$ cat src/rtl/alu_flag_unit_if.sv
// Operand/result bundle between the register file and the ALU flag unit.
// The master drives operands and strobe; the slave returns the registered result, flags and valid.
interface alu_flag_unit_if;
   logic [7:0] A;
   logic [7:0] B;
   logic [3:0] FunSel;
   logic       En;
   logic [7:0] OutALU;
   logic [3:0] Flags;
   logic       Valid;

   modport master (output A, B, FunSel, En, input OutALU, Flags, Valid);
   modport slave  (input A, B, FunSel, En, output OutALU, Flags, Valid);
endinterface

$ cat src/rtl/alu_flag_unit.sv
// 8-bit ALU with {Z,C,N,O} flag register; one registered result per En strobe, 1-cycle latency.
// Never stalls: Valid is En delayed by one cycle, cleared by synchronous reset.
module alu_flag_unit (
   input  logic           clk,
   input  logic           reset,
   alu_flag_unit_if.slave bus
);
   logic [7:0] r_out;
   logic [3:0] r_flags;
   logic       r_valid;

   logic [7:0] w_a;
   logic [7:0] w_b;
   logic       w_cin;
   logic [8:0] w_sum;
   logic [7:0] w_res;
   logic       w_c;
   logic       w_o;

   assign w_a   = bus.A;
   assign w_b   = bus.B;
   assign w_cin = r_flags[2];

   // C and O default to their held values; only the ops that own them overwrite.
   always_comb begin
      w_sum = 9'h000;
      w_res = 8'h00;
      w_c   = r_flags[2];
      w_o   = r_flags[0];
      case (bus.FunSel)
         4'b0000: w_res = w_a;
         4'b0001: w_res = w_b;
         4'b0010: w_res = ~w_a;
         4'b0011: w_res = ~w_b;
         4'b0100: begin
            w_sum = {1'b0, w_a} + {1'b0, w_b};
            w_res = w_sum[7:0];
            w_c   = w_sum[8];
            w_o   = (w_a[7] == w_b[7]) && (w_sum[7] != w_a[7]);
         end
         4'b0101: begin
            w_sum = {1'b0, w_a} + {1'b0, w_b} + {8'h00, w_cin};
            w_res = w_sum[7:0];
            w_c   = w_sum[8];
            w_o   = (w_a[7] == w_b[7]) && (w_sum[7] != w_a[7]);
         end
         4'b0110: begin
            w_sum = {1'b0, w_a} + {1'b0, ~w_b} + 9'd1;
            w_res = w_sum[7:0];
            w_c   = w_sum[8];
            w_o   = (w_a[7] != w_b[7]) && (w_sum[7] != w_a[7]);
         end
         4'b0111: w_res = w_a & w_b;
         4'b1000: w_res = w_a | w_b;
         4'b1001: w_res = w_a ^ w_b;
         4'b1010: begin
            w_res = {w_a[6:0], 1'b0};
            w_c   = w_a[7];
         end
         4'b1011: begin
            w_res = {1'b0, w_a[7:1]};
            w_c   = w_a[0];
         end
         4'b1100: begin
            w_res = {w_a[6:0], 1'b0};
            w_c   = w_a[7];
            w_o   = w_a[7] ^ w_a[6];
         end
         4'b1101: begin
            w_res = {w_a[7], w_a[7:1]};
            w_c   = w_a[0];
         end
         4'b1110: begin
            w_res = {w_a[6:0], w_cin};
            w_c   = w_a[7];
         end
         default: begin
            w_res = {w_cin, w_a[7:1]};
            w_c   = w_a[0];
         end
      endcase
   end

   always_ff @(posedge clk) begin
      if (reset) begin
         r_out   <= 8'h00;
         r_flags <= 4'b0000;
         r_valid <= 1'b0;
      end else begin
         r_valid <= bus.En;
         if (bus.En) begin
            r_out   <= w_res;
            r_flags <= {(w_res == 8'h00), w_c, w_res[7], w_o};
         end
      end
   end

   assign bus.OutALU = r_out;
   assign bus.Flags  = r_flags;
   assign bus.Valid  = r_valid;
endmodule
$ cat src/flat_wrapper.sv
// flat-port wrapper written by rule: the top's interface ports become plain ports
module alu_flag_unit_flat 
  (clk, reset, bus_A, bus_B, bus_FunSel, bus_En, bus_OutALU, bus_Flags, bus_Valid);
  alu_flag_unit_if bus_i ();
  input  logic clk;
  input  logic reset;
  input wire logic [$bits(bus_i.A)-1:0] bus_A;
  input wire logic [$bits(bus_i.B)-1:0] bus_B;
  input wire logic [$bits(bus_i.FunSel)-1:0] bus_FunSel;
  input wire logic [$bits(bus_i.En)-1:0] bus_En;
  output wire logic [$bits(bus_i.OutALU)-1:0] bus_OutALU;
  output wire logic [$bits(bus_i.Flags)-1:0] bus_Flags;
  output wire logic [$bits(bus_i.Valid)-1:0] bus_Valid;
  assign bus_i.A = bus_A;
  assign bus_i.B = bus_B;
  assign bus_i.FunSel = bus_FunSel;
  assign bus_i.En = bus_En;
  assign bus_OutALU = bus_i.OutALU;
  assign bus_Flags = bus_i.Flags;
  assign bus_Valid = bus_i.Valid;
  alu_flag_unit u_core (.clk(clk), .reset(reset), .bus(bus_i));
endmodule
$ cat config.mk
export PLATFORM = asap7
export DESIGN_NAME = alu_flag_unit_flat
export DESIGN_NICKNAME = d
export VERILOG_FILES = /design/src/rtl/alu_flag_unit_if.sv /design/src/rtl/alu_flag_unit.sv /design/src/flat_wrapper.sv
export SDC_FILE = /design/constraint.sdc
export NUM_CORES = 1
export LEC_CHECK = 0
export ABC_AREA = 0
export BUFFER_PORTS_ARGS = -buffer_cell BUFx2_ASAP7_75t_R
export CORE_UTILIZATION = 40
export CORNER = TC
export DETAILED_ROUTE_END_ITERATION = 10
export GPL_TIMING_DRIVEN = 0
export PLACE_DENSITY = 0.71
export SLEW_MARGIN = 20
export SYNTH_ARGS = -nofsm -noshare
export SYNTH_HDL_FRONTEND = slang
export SYNTH_SLANG_ARGS = --single-unit
export TNS_END_PERCENT = 100
$ cat constraint.sdc
# times in ps, capacitances in fF
create_clock -name clk -period 1380 [get_ports clk]
set_input_delay 69 -clock clk [delete_from_list [all_inputs] [get_ports clk]]
set_output_delay 69 -clock clk [all_outputs]
set_load 1 [all_outputs]
After elaboration in Yosys (flattened, before gate mapping)
Cells that the tools add are included.

storage, ports and cells
  register bits = 13
  output and inout bits = 13
  word-level logic and storage cells = 49

cells by class
  $add $sub $neg = 4
  equal/unequal tests = 19
  muxes and demuxes = 3
  bitwise operators = 7
  reduce and logical (&&, ||, !) cells = 11

operators by type and width
  operator                                       number
  one-hot mux 8 bit (14 select lines)            1
  == test 4 bit, second input constant           7
  adder 8 x 8 -> 9 bit                           2
  == test 4 x 3 -> 1 bit, second input constant  4
  NOT 8 bit                                      2
  adder 9 x 1 -> 9 bit                           1
  adder 9 x 1 -> 9 bit, second input constant    1
  AND 8 bit                                      1
  == test 4 x 2 -> 1 bit, second input constant  2
  zero test 8 bit                                1
  bitwise OR 8 bit                               1
  XOR 8 bit                                      1
  OR reduction 7 bit                             1
  one-hot mux 1 bit (5 select lines)             1
  == test 4 x 1 -> 1 bit, second input constant  1
  zero test 4 bit                                1
  inequality test 1 bit                          4
  one-hot mux 1 bit (4 select lines)             1
  AND reduction 2 bit                            2
  nonzero test 4 bit                             1
  logical AND 1 bit                              3
  OR reduction 3 bit                             1
  OR reduction 2 bit                             1
  == test 1 bit                                  1
  2 further kinds                                2

Logic depth before layout (Yosys ltp)
Gate-level depths: netlist of the first run.

  depth in word-level cells = 6
  depth in mapped cells = 17
  gate-level depth less buffers = 16

Worst setup path before layout of the first run
Ideal clock, no wire load.

  path type = input port to flip-flop
  from = in bus_A[1]
  to = reg u_core.r_flags[3] (netlist: u_core.bus.Flags[3])
  arrival time = 537.7 ps
  data required time = 1359.5 ps
  path slack = 821.8 ps
  cell stages on the path = 17
  path buffers = 1
  cell sequence = BUFx4f -> INVx1 -> FAx1 -> MAJx2 -> AO21x1 -> MAJx2 -> MAJx2 -> INVx1 -> FAx1 -> NAND2x1 -> OA21x2 -> OR4x1 -> AND4x1 -> AND4x1 -> AND3x1 -> AO22x1 -> AO32x1

between the ends
  cells in the longest elaborated chain, start to end = 4
  elaborated cells on any way between the ends = 10
  classes of those cells = add/sub: 4; mux: 1; bitwise: 4; reduce/logical: 1

RTL lines
  what                                     RTL line                                                       text
  start: declaration                       flat_wrapper.sv:7                                              input wire logic [$bits(bus_i.A)-1:0] bus_A;
  adder 8 x 8 -> 9 bit (on tied branches)  alu_flag_unit.sv:36, alu_flag_unit.sv:42, alu_flag_unit.sv:48
  adder 9 x 1 -> 9 bit (on tied branches)  alu_flag_unit.sv:42, alu_flag_unit.sv:48
  one-hot mux 8 bit (14 select lines) *    alu_flag_unit.sv:30                                            case (bus.FunSel)
  zero test 8 bit *                        alu_flag_unit.sv:93                                            r_flags <= {(w_res == 8'h00), w_c, w_res[7], w_o};
  end signal: assignment                   alu_flag_unit.sv:93
  end: declaration                         alu_flag_unit.sv:9                                             logic [3:0] r_flags;

Every way passes the cells marked *; elsewhere a longest branch is shown, timed or not.
A chain may end at the register's enable or synchronous reset.

Worst setup path in the final report of the first run
  from = in bus_B[1]
  to = reg u_core.r_flags[3] (netlist: u_core.bus.Flags[3])

between the ends
  cells in the longest elaborated chain, start to end = 5
  elaborated cells on any way between the ends = 10
  classes of those cells = add/sub: 4; mux: 1; bitwise: 4; reduce/logical: 1

RTL lines
  what                                   RTL line                                  text
  start: declaration                     flat_wrapper.sv:8                         input wire logic [$bits(bus_i.B)-1:0] bus_B;
  NOT 8 bit                              alu_flag_unit.sv:34, alu_flag_unit.sv:48
  adder 8 x 8 -> 9 bit                   alu_flag_unit.sv:48                       w_sum = {1'b0, w_a} + {1'b0, ~w_b} + 9'd1;
  adder 9 x 1 -> 9 bit                   alu_flag_unit.sv:48
  one-hot mux 8 bit (14 select lines) *  alu_flag_unit.sv:30
  zero test 8 bit *                      alu_flag_unit.sv:93

Marked as above.

==> results of run 1 <==
==> logic make-up after synthesis <==
kind of cell               synth area share
DFF                                 0.08762
adders and majority gates           0.05513
AOI/OAI and AO/OA                    0.3133
buffers and inverters                0.1219
xor gates and xnor gates             0.1011
and+or+nand+nor                      0.3209
==> final cells by class <==
class	count	area (sq um)	share of cell area
well taps	72	2.100	0.04779
plain buffers	36	2.974	0.06771
multi-input cells	284	31.57	0.7186
inverters	43	1.895	0.04315
flip-flops and latches	12	3.499	0.07965
clock buffers	3	0.2187	0.004978
repair buffers	23	1.677	0.03817
==> worst paths after layout <==
path | startpoint | to | slack (ps)
worst max-delay path | bus_B[1] | u_core.bus.Flags[3]$_SDFFE_PP0P_ | 806
worst min register to register | u_core.bus.OutALU[0]$_SDFFE_PP0P_ | u_core.bus.OutALU[0]$_SDFFE_PP0P_ | 61
worst min-delay path | reset | u_core.bus.OutALU[6]$_SDFFE_PP0P_ | 49
worst max register to register | u_core.bus.Flags[2]$_SDFFE_PP0P_ | u_core.bus.Flags[0]$_SDFFE_PP0P_ | 1055
==> placed cells by master (no fill, tap or decap), types with 3 or more instances in the layout <==
cell,n
NOR2x1,8
OAI21x1,4
OR4x1,10
AOI21x1,3
BUFx6f,3
AO32x1,8
OA211x2,20
BUFx2,52
XNOR2x2,17
OR2x2,12
AO21x1,29
MAJx2,9
NAND2x1,24
AOI211x1,6
AO22x1,7
OA21x2,9
DFFHQNx1,12
AND2x2,23
AND3x1,20
AND5x1,6
AND4x1,11
OA22x2,3
AOI22x1,3
XOR2x2,6
AO221x1,7
OR3x1,22
FAx1,5
BUFx3,6
INVx1,42
==> sequential cells by signal (all words and copies together) (netlist names) <==
| signal | flops |
|---|---|
| u_core.bus.Valid | 1 |
| u_core.bus.OutALU | 7 |
| u_core.bus.Flags | 4 |
==> metal layers <==
metal  up-vias  wire length, um
M1        1390                -
M2        1915              362
M3         323              509
M4          28              137
M5           0               19
M6           0                0
M7           -                0
==> power by group through the flow <==
stage | logic (W) | clock network, W | registers (W)
floorplan | 0.0000299 | 0 | 0.0000119
global placement | 0.0000350 | 0 | 0.0000119
detailed placement | 0.0000352 | 0 | 0.0000119
CTS | 0.0000353 | 0.00000532 | 0.0000115
global route | 0.0000369 | 0.00000567 | 0.0000115
finish | 0.0000356 | 0.00000523 | 0.0000115
==> metrics by stage <==
stage | power [W] | hold slack (ps) | util | cell area (sq um) | setup slack [ps]
2_1_floorplan | 0.00004179 | 57.97 | - | 39.93 | 821.8
3_3_place_gp | 0.00004692 | 60.60 | 0.4526 | 43.71 | 765.1
3_5_place_dp | 0.00004715 | 60.05 | 0.4526 | 43.71 | 763.8
4_1_cts | 0.00005215 | 48.10 | 0.4549 | 43.93 | 811.0
5_1_grt | 0.00005413 | 48.64 | 0.4549 | 43.93 | 789.8
6_report | 0.00005238 | 48.79 | 0.4549 | 43.93 | 805.9
==> impl_metrics.json, run 1 <==
{
  "status": "complete, no violations",
  "cap_violations": 0,
  "clk_latency_ps": 40,
  "p_leak_nw": 33.81,
  "rows": 36,
  "powerDensity_nw_per_um2": 1192,
  "cpMostUsedCell": "MAJx2",
  "vias": 3656,
  "reg2reg_depth": 8,
  "rsz0062_at_grt": "false",
  "critPathMaxFanout": 8,
  "syn_area_per_cell_sq_um": 0.1065,
  "final.min_clock_period_ps": 574.1,
  "synth_area_leader_cell": "DFFHQNx1",
  "ys_top_cells_by_count": "INVx1, AO21x1, BUFx2, NAND2x1, AND2x2",
  "cts_tree": "done",
  "ctsResizeCount": 0,
  "finalWeightedCongestion": 0.6082,
  "path_buf_inv": 3,
  "core_sq_um": 96.58,
  "wl_um": 1028,
  "crit_cells": 17,
  "dpl.hpwl_um": 810.5,
  "die-area_sq_um": 143.8,
  "cp_cell_sequence": "BUFx2 -> INVx1 -> FAx1 -> MAJx2 -> AO21x1 -> MAJx2 -> MAJx2 -> INVx1 -> FAx1 -> NAND2x1 -> OA21x2 -> OR4x1 -> AND4x1 -> AND4x1 -> AND3x1 -> AO22x1 -> AO32x1",
  "yosysWarnings": 1,
  "grt_use_total": 0.08338,
  "clock_power_share": 0.100,
  "hold_viol": 0,
  "cts_root_buffer": "BUFx2",
  "layout-drive-gt1-share": 0.4140,
  "first_iter_violations": 97,
  "use_m4": 0.01846,
  "swShare": 0.4149,
  "initial_core_util": 0.4135,
  "cts_setup_buffers": 0,
  "io_pins": 36,
  "grt.overflow.total": 0,
  "port_buffers": 23,
  "yosys_register_bits": 12,
  "dr.pass1.iters": 4,
  "critPathCaptureType": "register",
  "antennaDiodeCount": 0,
  "vias_per_cell": 7.729,
  "drc": 0,
  "use_m3": 0.1753,
  "async_flop_share": 0,
  "ys_seq_area_frac": 0.08762,
  "worst_setup_path_start_kind": "primary input",
  "tightest_slew_ps": 112.2,
  "setup_violations": 0,
  "finalSetupTns_ps": 0,
  "ant_nets": 0,
  "syn2layout_area_growth_pct": 10.00,
  "clock.fmax_mhz": 1742,
  "clock-sinks": 12,
  "critPathMaxStageDelay_ps": 93,
  "min_path_cells": 2,
  "vdd_drop_max_uv": 515.8,
  "synth_top_flop_cell": "DFFHQNx1",
  "syn-cell-area_sq_um": 39.94,
  "grt_pass1_wl_um": 1620,
  "ys_types": 41,
  "htree_num_levels": 1,
  "slowest_stage": "FAx1",
  "worstPathRequired_ps": 1407,
  "n_fill_cell": 542,
  "report.final.slew_viol_count": 0,
  "cts_hold_buf": 0,
  "worstPathArrival_ps": 602,
  "die_w_um": 11.99,
  "final_cells": 473,
  "p_int_w": 0.00003061,
  "dpl.cell_count": 470,
  "pwr-share-comb": 0.680,
  "crit_family": "adder cells",
  "synth_top_area_frac": 0.08762,
  "wire_per_inst_um": 2.173,
  "cts_buffer_depth": 2,
  "finalNetCount": 431,
  "seq_power_share": 0.220,
  "max_slew_margin": 0.6494,
  "grt.busiest_layer": "M2",
  "fin_crit_sh": 0.4160,
  "die_y_um": 11.99,
  "syn-num-nets": 403,
  "power_switching_w": 0.00002173,
  "clk_pin_slew_ps": 20,
  "first_global_vias": 3273,
  "grt_use_m2": 0.1945,
  "synthTopCellsByArea": "DFFHQNx1, XNOR2x2, AO21x1, OA211x2, NAND2x1",
  "grt_start_max_net_pins": 11,
  "crit_type": "in2reg",
  "cts_buffers": 3,
  "yosysMostFrequentCell": "INVx1",
  "min_path_type": "in2reg",
  "syn_inst": 375,
  "skew_ps": 2.497
}
(Power assumes the default switching activity.)
==> run 2, diff against run 1 <==
ABC_AREA = 1   (was 0)
clock period = 590 ps   (was 1380 ps; I/O delays follow)
==> run 2 against run 1 <==
  * Routed wire length decreased by 6.4%
  * Sequential share of layout area decreased by 0.73 points
  * Design area increased by 10%
  * Core utilization decreased by 0.48 points
  * Combinational power increased by 140%
  * Final cell count increased by 11%
  * Sequential cell count unchanged
  * Critical path depth decreased by 1
  * Worst hold slack got worse by 43 ps
==> impl_metrics.json, run 2 <==
{
  "status": "complete, no violations",
  "grt.overflow.total": 0,
  "clk_pin_slew_ps": 22,
  "first_iter_violations": 54,
  "finalNetCount": 478,
  "vias": 3474,
  "power_w": 0.0001289,
  "powerDensity_nw_per_um2": 2664,
  "syn-num-nets": 451,
  "grt_use_total": 0.07699,
  "yosysWarnings": 1,
  "cts_buffers": 3,
  "syn-cell-area_sq_um": 44.22,
  "io_pins": 36,
  "yosysMostFrequentCell": "INVx1",
  "dpl.hpwl_um": 794.6,
  "cts_hold_buf": 0,
  "min_path_type": "in2reg",
  "setup_violations": 0,
  "vias_per_cell": 6.617,
  "clock.fmax_mhz": 1895,
  "worstPathRequired_ps": 626,
  "dr.pass1.iters": 3,
  "report.final.slew_viol_count": 0,
  "critPathCaptureType": "register",
  "largest_reg_flops": 7,
  "cts_buffer_depth": 2,
  "clk_latency_ps": 41,
  "grt_pass1_wl_um": 1550,
  "synth_area_leader_cell": "NAND2x1",
  "clock-sinks": 12,
  "tightest_slew_ps": 128.4,
  "syn2layout_area_growth_pct": 9.397,
  "critPathMaxFanout": 5,
  "multi_input_area_sq_um": 35.28,
  "hold_viol": 0,
  "wire_per_inst_um": 1.832,
  "worst_setup_path_start_kind": "primary input",
  "ys_seq_area_frac": 0.07913,
  "skew_ps": 2.734,
  "finalSetupTns_ps": 0,
  "htree_num_levels": 1,
  "cts_tree": "done",
  "die_y_um": 12.51,
  "synthTopCellsByArea": "NAND2x1, NOR2x1, AOI21x1, DFFHQNx1, NAND3x1",
  "syn_area_per_cell_sq_um": 0.1045,
  "pre_cts_ws_ps": 20.94,
  "ant_nets": 0,
  "antennaDiodeCount": 0,
  "fin_ws_ps": 62.19,
  "port_buffers": 22,
  "syn_inst": 423,
  "dpl-instance-area_sq_um": 48.04,
  "grt_start_max_net_pins": 11,
  "wl_um": 962,
  "cts_root_buffer": "BUFx2",
  "synth_top_area_frac": 0.1246,
  "layout-drive-gt1-share": 0.2628,
  "p_leak_nw": 37.31,
  "async_flop_share": 0,
  "worstPathArrival_ps": 563,
  "finish.instance_area_sq_um": 48.38,
  "die-area_sq_um": 156.6,
  "ctsResizeCount": 0,
  "rows": 38,
  "final_cell_mix": "INVx1, NAND2x1, NOR2x1",
  "initial_core_util": 0.4114,
  "fin_crit_sh": 0.8946,
  "vdd_drop_max_uv": 1546,
  "n_fill_cell": 587,
  "core_sq_um": 107.5,
  "rsz0062_at_grt": "false",
  "final_common_cell": "INVx1",
  "ys_types": 36,
  "whs_ps": 6.149,
  "crit_type": "in2reg",
  "yosys_register_bits": 12,
  "seqCellArea_sq_um": 3.499,
  "final.min_clock_period_ps": 527.8,
  "max_slew_margin": 0.5987,
  "cap_violations": 0,
  "die_w_um": 12.51,
  "drc": 0,
  "finalWeightedCongestion": 0.6161,
  "cts_setup_buffers": 0,
  "first_global_vias": 3225,
  "synth_top_flop_cell": "DFFHQNx1",
  "ys_top_cells_by_count": "INVx1, NAND2x1, NOR2x1, AOI21x1, OAI21x1"
}
run 2: cell count changes after synthesis, sizes merged, moves of 11 or more:
| cell | change |
|---|---|
| XNOR2 | -14 |
| NOR2 | +54 |
| INV | +29 |
| OAI21 | +18 |
| OR3 | -21 |
| AOI21 | +30 |
| NAND2 | +47 |
| NAND3 | +19 |
| OA211 | -16 |
| AND3 | -14 |
| BUF | -14 |
| OR2 | -11 |
run 2: routing by layer:
| layer | GRT usage | wire length [um] |
|---|---|---|
| M5 | 0.01481 | 24 |
| M7 | 0 | 0 |
| M6 | 0 | 0 |
| M4 | 0.009375 | 100 |
| M2 | 0.1892 | 369 |
| M3 | 0.1582 | 468 |
run 2: cells by family (layout without fill, tap and decap cells):
group | after synthesis | in the layout | synth area share
adders and majority gates | 6 | 6 | 0.02605
xor gates and xnor gates | 17 | 17 | 0.06231
DFF | 12 | 12 | 0.07913
buffers and inverters | 94 | 120 | 0.1230
and+or+nand+nor | 181 | 181 | 0.4171
AOI/OAI and AO/OA | 113 | 113 | 0.2924
run 2: where the power goes:
group          switching [W]  internal [W]  total (W)  leakage [nW]
sequential       0.000000646     0.0000262  0.0000269          2.71
combinational      0.0000527     0.0000330  0.0000858          34.3
clock             0.00000794    0.00000829  0.0000162         0.341
total              0.0000613     0.0000675   0.000129          37.3
run 2: final timing paths:
path                                    start                          endpoint  slack [ps]  cells after the start
min                                     reset  u_core.bus.Flags[3]$_SDFFE_PP0P_           6                      2
min reg2reg  u_core.bus.Flags[0]$_SDFFE_PP0P_  u_core.bus.Flags[0]$_SDFFE_PP0P_          66                      2
max                                  bus_B[0]  u_core.bus.Flags[3]$_SDFFE_PP0P_          62                     16
max reg2reg  u_core.bus.Flags[2]$_SDFFE_PP0P_  u_core.bus.Flags[0]$_SDFFE_PP0P_         251                     15
run 2: worst max-delay path, cell delays in order:
cell     delay [ps]
BUFx2            24
AND2x2           33
INVx1            16
FAx1             38
NAND3x1          47
AO32x1           40
FAx1             27
FAx1            114
INVx1            57
AOI22x1          18
OA211x2          41
NAND2x1          11
AO21x1           19
OAI21x1          16
NAND3x1          17
AOI21x1          11
run 2: layout make-up:
| class | count | area share |
|---|---|---|
| repair buffers | 22 | 0.03315 |
| flip-flops and latches | 12 | 0.07233 |
| multi-input cells | 317 | 0.7294 |
| plain buffers | 22 | 0.04581 |
| clock buffers | 4 | 0.006932 |
| well taps | 76 | 0.04581 |
| inverters | 72 | 0.06661 |
run 2: per-stage QoR:
| stage | std cells | utilization |
|---|---|---|
| floorplan | 423 | - |
| global route | 525 | 0.4501 |
| finish | 525 | 0.4501 |
| CTS | 525 | 0.4501 |
| detailed placement | 521 | 0.4470 |
| global placement | 521 | 0.4470 |
==> run 3, diff against run 2 <==
CORE_ASPECT_RATIO = 0.9   (was unset)
CORE_UTILIZATION = 61   (was 40)
PLACE_DENSITY = 0.95   (was 0.71)
==> run 3 against run 2 <==
  * Via count grew 2.1%
  * Register-to-register slack is essentially flat
  * Highest routed layer unchanged
  * Critical endpoint unchanged
  * Global-route usage grew 2.6 points
  * Clock skew grew 0.053 ps
  * Sequential share of layout area grew 0.079 points
  * Critical path depth is the same
==> impl_metrics.json, run 3 (synthesis results as in run 2) <==
{
  "die-area_sq_um": 110.6,
  "die_w_um": 10.97,
  "critPathCaptureType": "register",
  "cts_hold_buf": 0,
  "first_iter_violations": 51,
  "m3_length_um": 473,
  "final.min_clock_period_ps": 536.6,
  "p_leak_nw": 37.31,
  "finalNetCount": 478,
  "grt_pass1_wl_um": 1479,
  "setup_violations": 0,
  "critPathMaxFanout": 5,
  "dpl-instance-area_sq_um": 47.52,
  "status": "complete, no violations",
  "vias": 3548,
  "finalWeightedCongestion": 0.5944,
  "m2_length_um": 313,
  "io_pins": 36,
  "initial_core_util": 0.6339,
  "grt_start_max_net_pins": 11,
  "min_path_type": "in2reg",
  "drc": 0,
  "powerDensity_nw_per_um2": 2701,
  "rsz0062_at_grt": "false",
  "seqCellArea_sq_um": 3.499,
  "ctsResizeCount": 0,
  "dpl.hpwl_um": 771,
  "worstPathRequired_ps": 626,
  "clk_latency_ps": 42,
  "vdd_drop_max_uv": 956.4,
  "first_global_vias": 3266,
  "crit_type": "in2reg",
  "htree_num_levels": 1,
  "grt_use_total": 0.1025,
  "die_y_um": 10.08,
  "cts_buffer_depth": 2,
  "cts_tree": "done",
  "fin_crit_sh": 0.9095,
  "pre_cts_ws_ps": 17.25,
  "skew_ps": 2.787,
  "port_buffers": 22,
  "dr.pass1.iters": 4,
  "clock-sinks": 12,
  "wire_per_inst_um": 1.803,
  "rows": 29,
  "report.final.slew_viol_count": 0,
  "finalSetupTns_ps": 0,
  "antennaDiodeCount": 0,
  "n_fill_cell": 378,
  "cts_setup_buffers": 0,
  "syn2layout_area_growth_pct": 8.210,
  "vias_per_cell": 6.998,
  "worstPathArrival_ps": 573,
  "top_layer": "M5",
  "fin_ws_ps": 53.39,
  "finish.instance_area_sq_um": 47.85,
  "tightest_slew_ps": 137.5,
  "worst_setup_path_start_kind": "primary input",
  "core_sq_um": 69.77,
  "wl_um": 914,
  "final_cell_mix": "INVx1, NAND2x1, NOR2x1",
  "cts_buffers": 3,
  "layout-drive-gt1-share": 0.2628,
  "m4_length_um": 109,
  "max_slew_margin": 0.5702,
  "clk_pin_slew_ps": 22,
  "multi_input_area_sq_um": 35.28,
  "cap_violations": 0,
  "clock.fmax_mhz": 1864,
  "power_w": 0.0001292,
  "final_common_cell": "INVx1",
  "grt.overflow.total": 0,
  "largest_reg_flops": 7,
  "ant_nets": 0,
  "cts_root_buffer": "BUFx2",
  "hold_viol": 0
}
-- run 3: cell counts in the layout (fill, tap and decap cells not counted) --
Identical to the previous run, type by type.
-- run 3: power by group --
part           total [W]  internal [W]  switching, W  leakage (nW)
Clock          0.0000163    0.00000829    0.00000801         0.341
Sequential     0.0000269     0.0000262   0.000000653          2.71
Combinational  0.0000861     0.0000330     0.0000530          34.3
Total           0.000129     0.0000675     0.0000617          37.3
-- run 3: critical path: stages --
cell and delay (ps):
BUFx2 24, AND2x2 33, INVx1 16, FAx1 38, NAND3x1 47, AO32x1 41
FAx1 27, FAx1 118, INVx1 59, AOI22x1 19, OA211x2 42, NAND2x1 12
AO21x1 20, OAI21x1 16, NAND3x1 17, AOI21x1 11
-- run 3: path summary, 6_finish.rpt --
check	startpoint	endpoint	slack [ps]	cells after the start
worst max-delay path	bus_B[0]	u_core.bus.Flags[3]$_SDFFE_PP0P_	53	16
worst min-delay path	reset	u_core.bus.Flags[3]$_SDFFE_PP0P_	6	2
worst max register to register	u_core.bus.Flags[2]$_SDFFE_PP0P_	u_core.bus.Flags[0]$_SDFFE_PP0P_	250	15
worst min register to register	u_core.bus.OutALU[3]$_SDFFE_PP0P_	u_core.bus.OutALU[3]$_SDFFE_PP0P_	66	2
-- run 3: metrics by stage --
| step | util | hold slack (ps) | instances |
|---|---|---|---|
| floorplan | - | 50.58 | 423 |
| global route | 0.6859 | 6.160 | 507 |
| detailed placement | 0.6811 | 53.71 | 503 |
| finish | 0.6859 | 6.269 | 507 |
| global placement | 0.6811 | 53.19 | 503 |
| CTS | 0.6859 | 5.605 | 507 |
-- run 3: cell type report --
| class | count | share of cell area |
|---|---|---|
| Tap cell | 58 | 0.03534 |
| Multi-Input combinational cell | 317 | 0.7374 |
| Timing Repair Buffer | 22 | 0.03352 |
| Clock buffer | 4 | 0.007008 |
| Sequential cell | 12 | 0.07313 |
| Buffer | 22 | 0.04631 |
| Inverter | 72 | 0.06734 |
-- run 3: per-layer routing --
| metal | global-route usage | vias up |
|---|---|---|
| M1 | - | 1387 |
| M4 | 0.01691 | 23 |
| M2 | 0.2287 | 1891 |
| M6 | 0 | 0 |
| M7 | 0 | - |
| M3 | 0.2250 | 247 |
| M5 | 0.01931 | 0 |
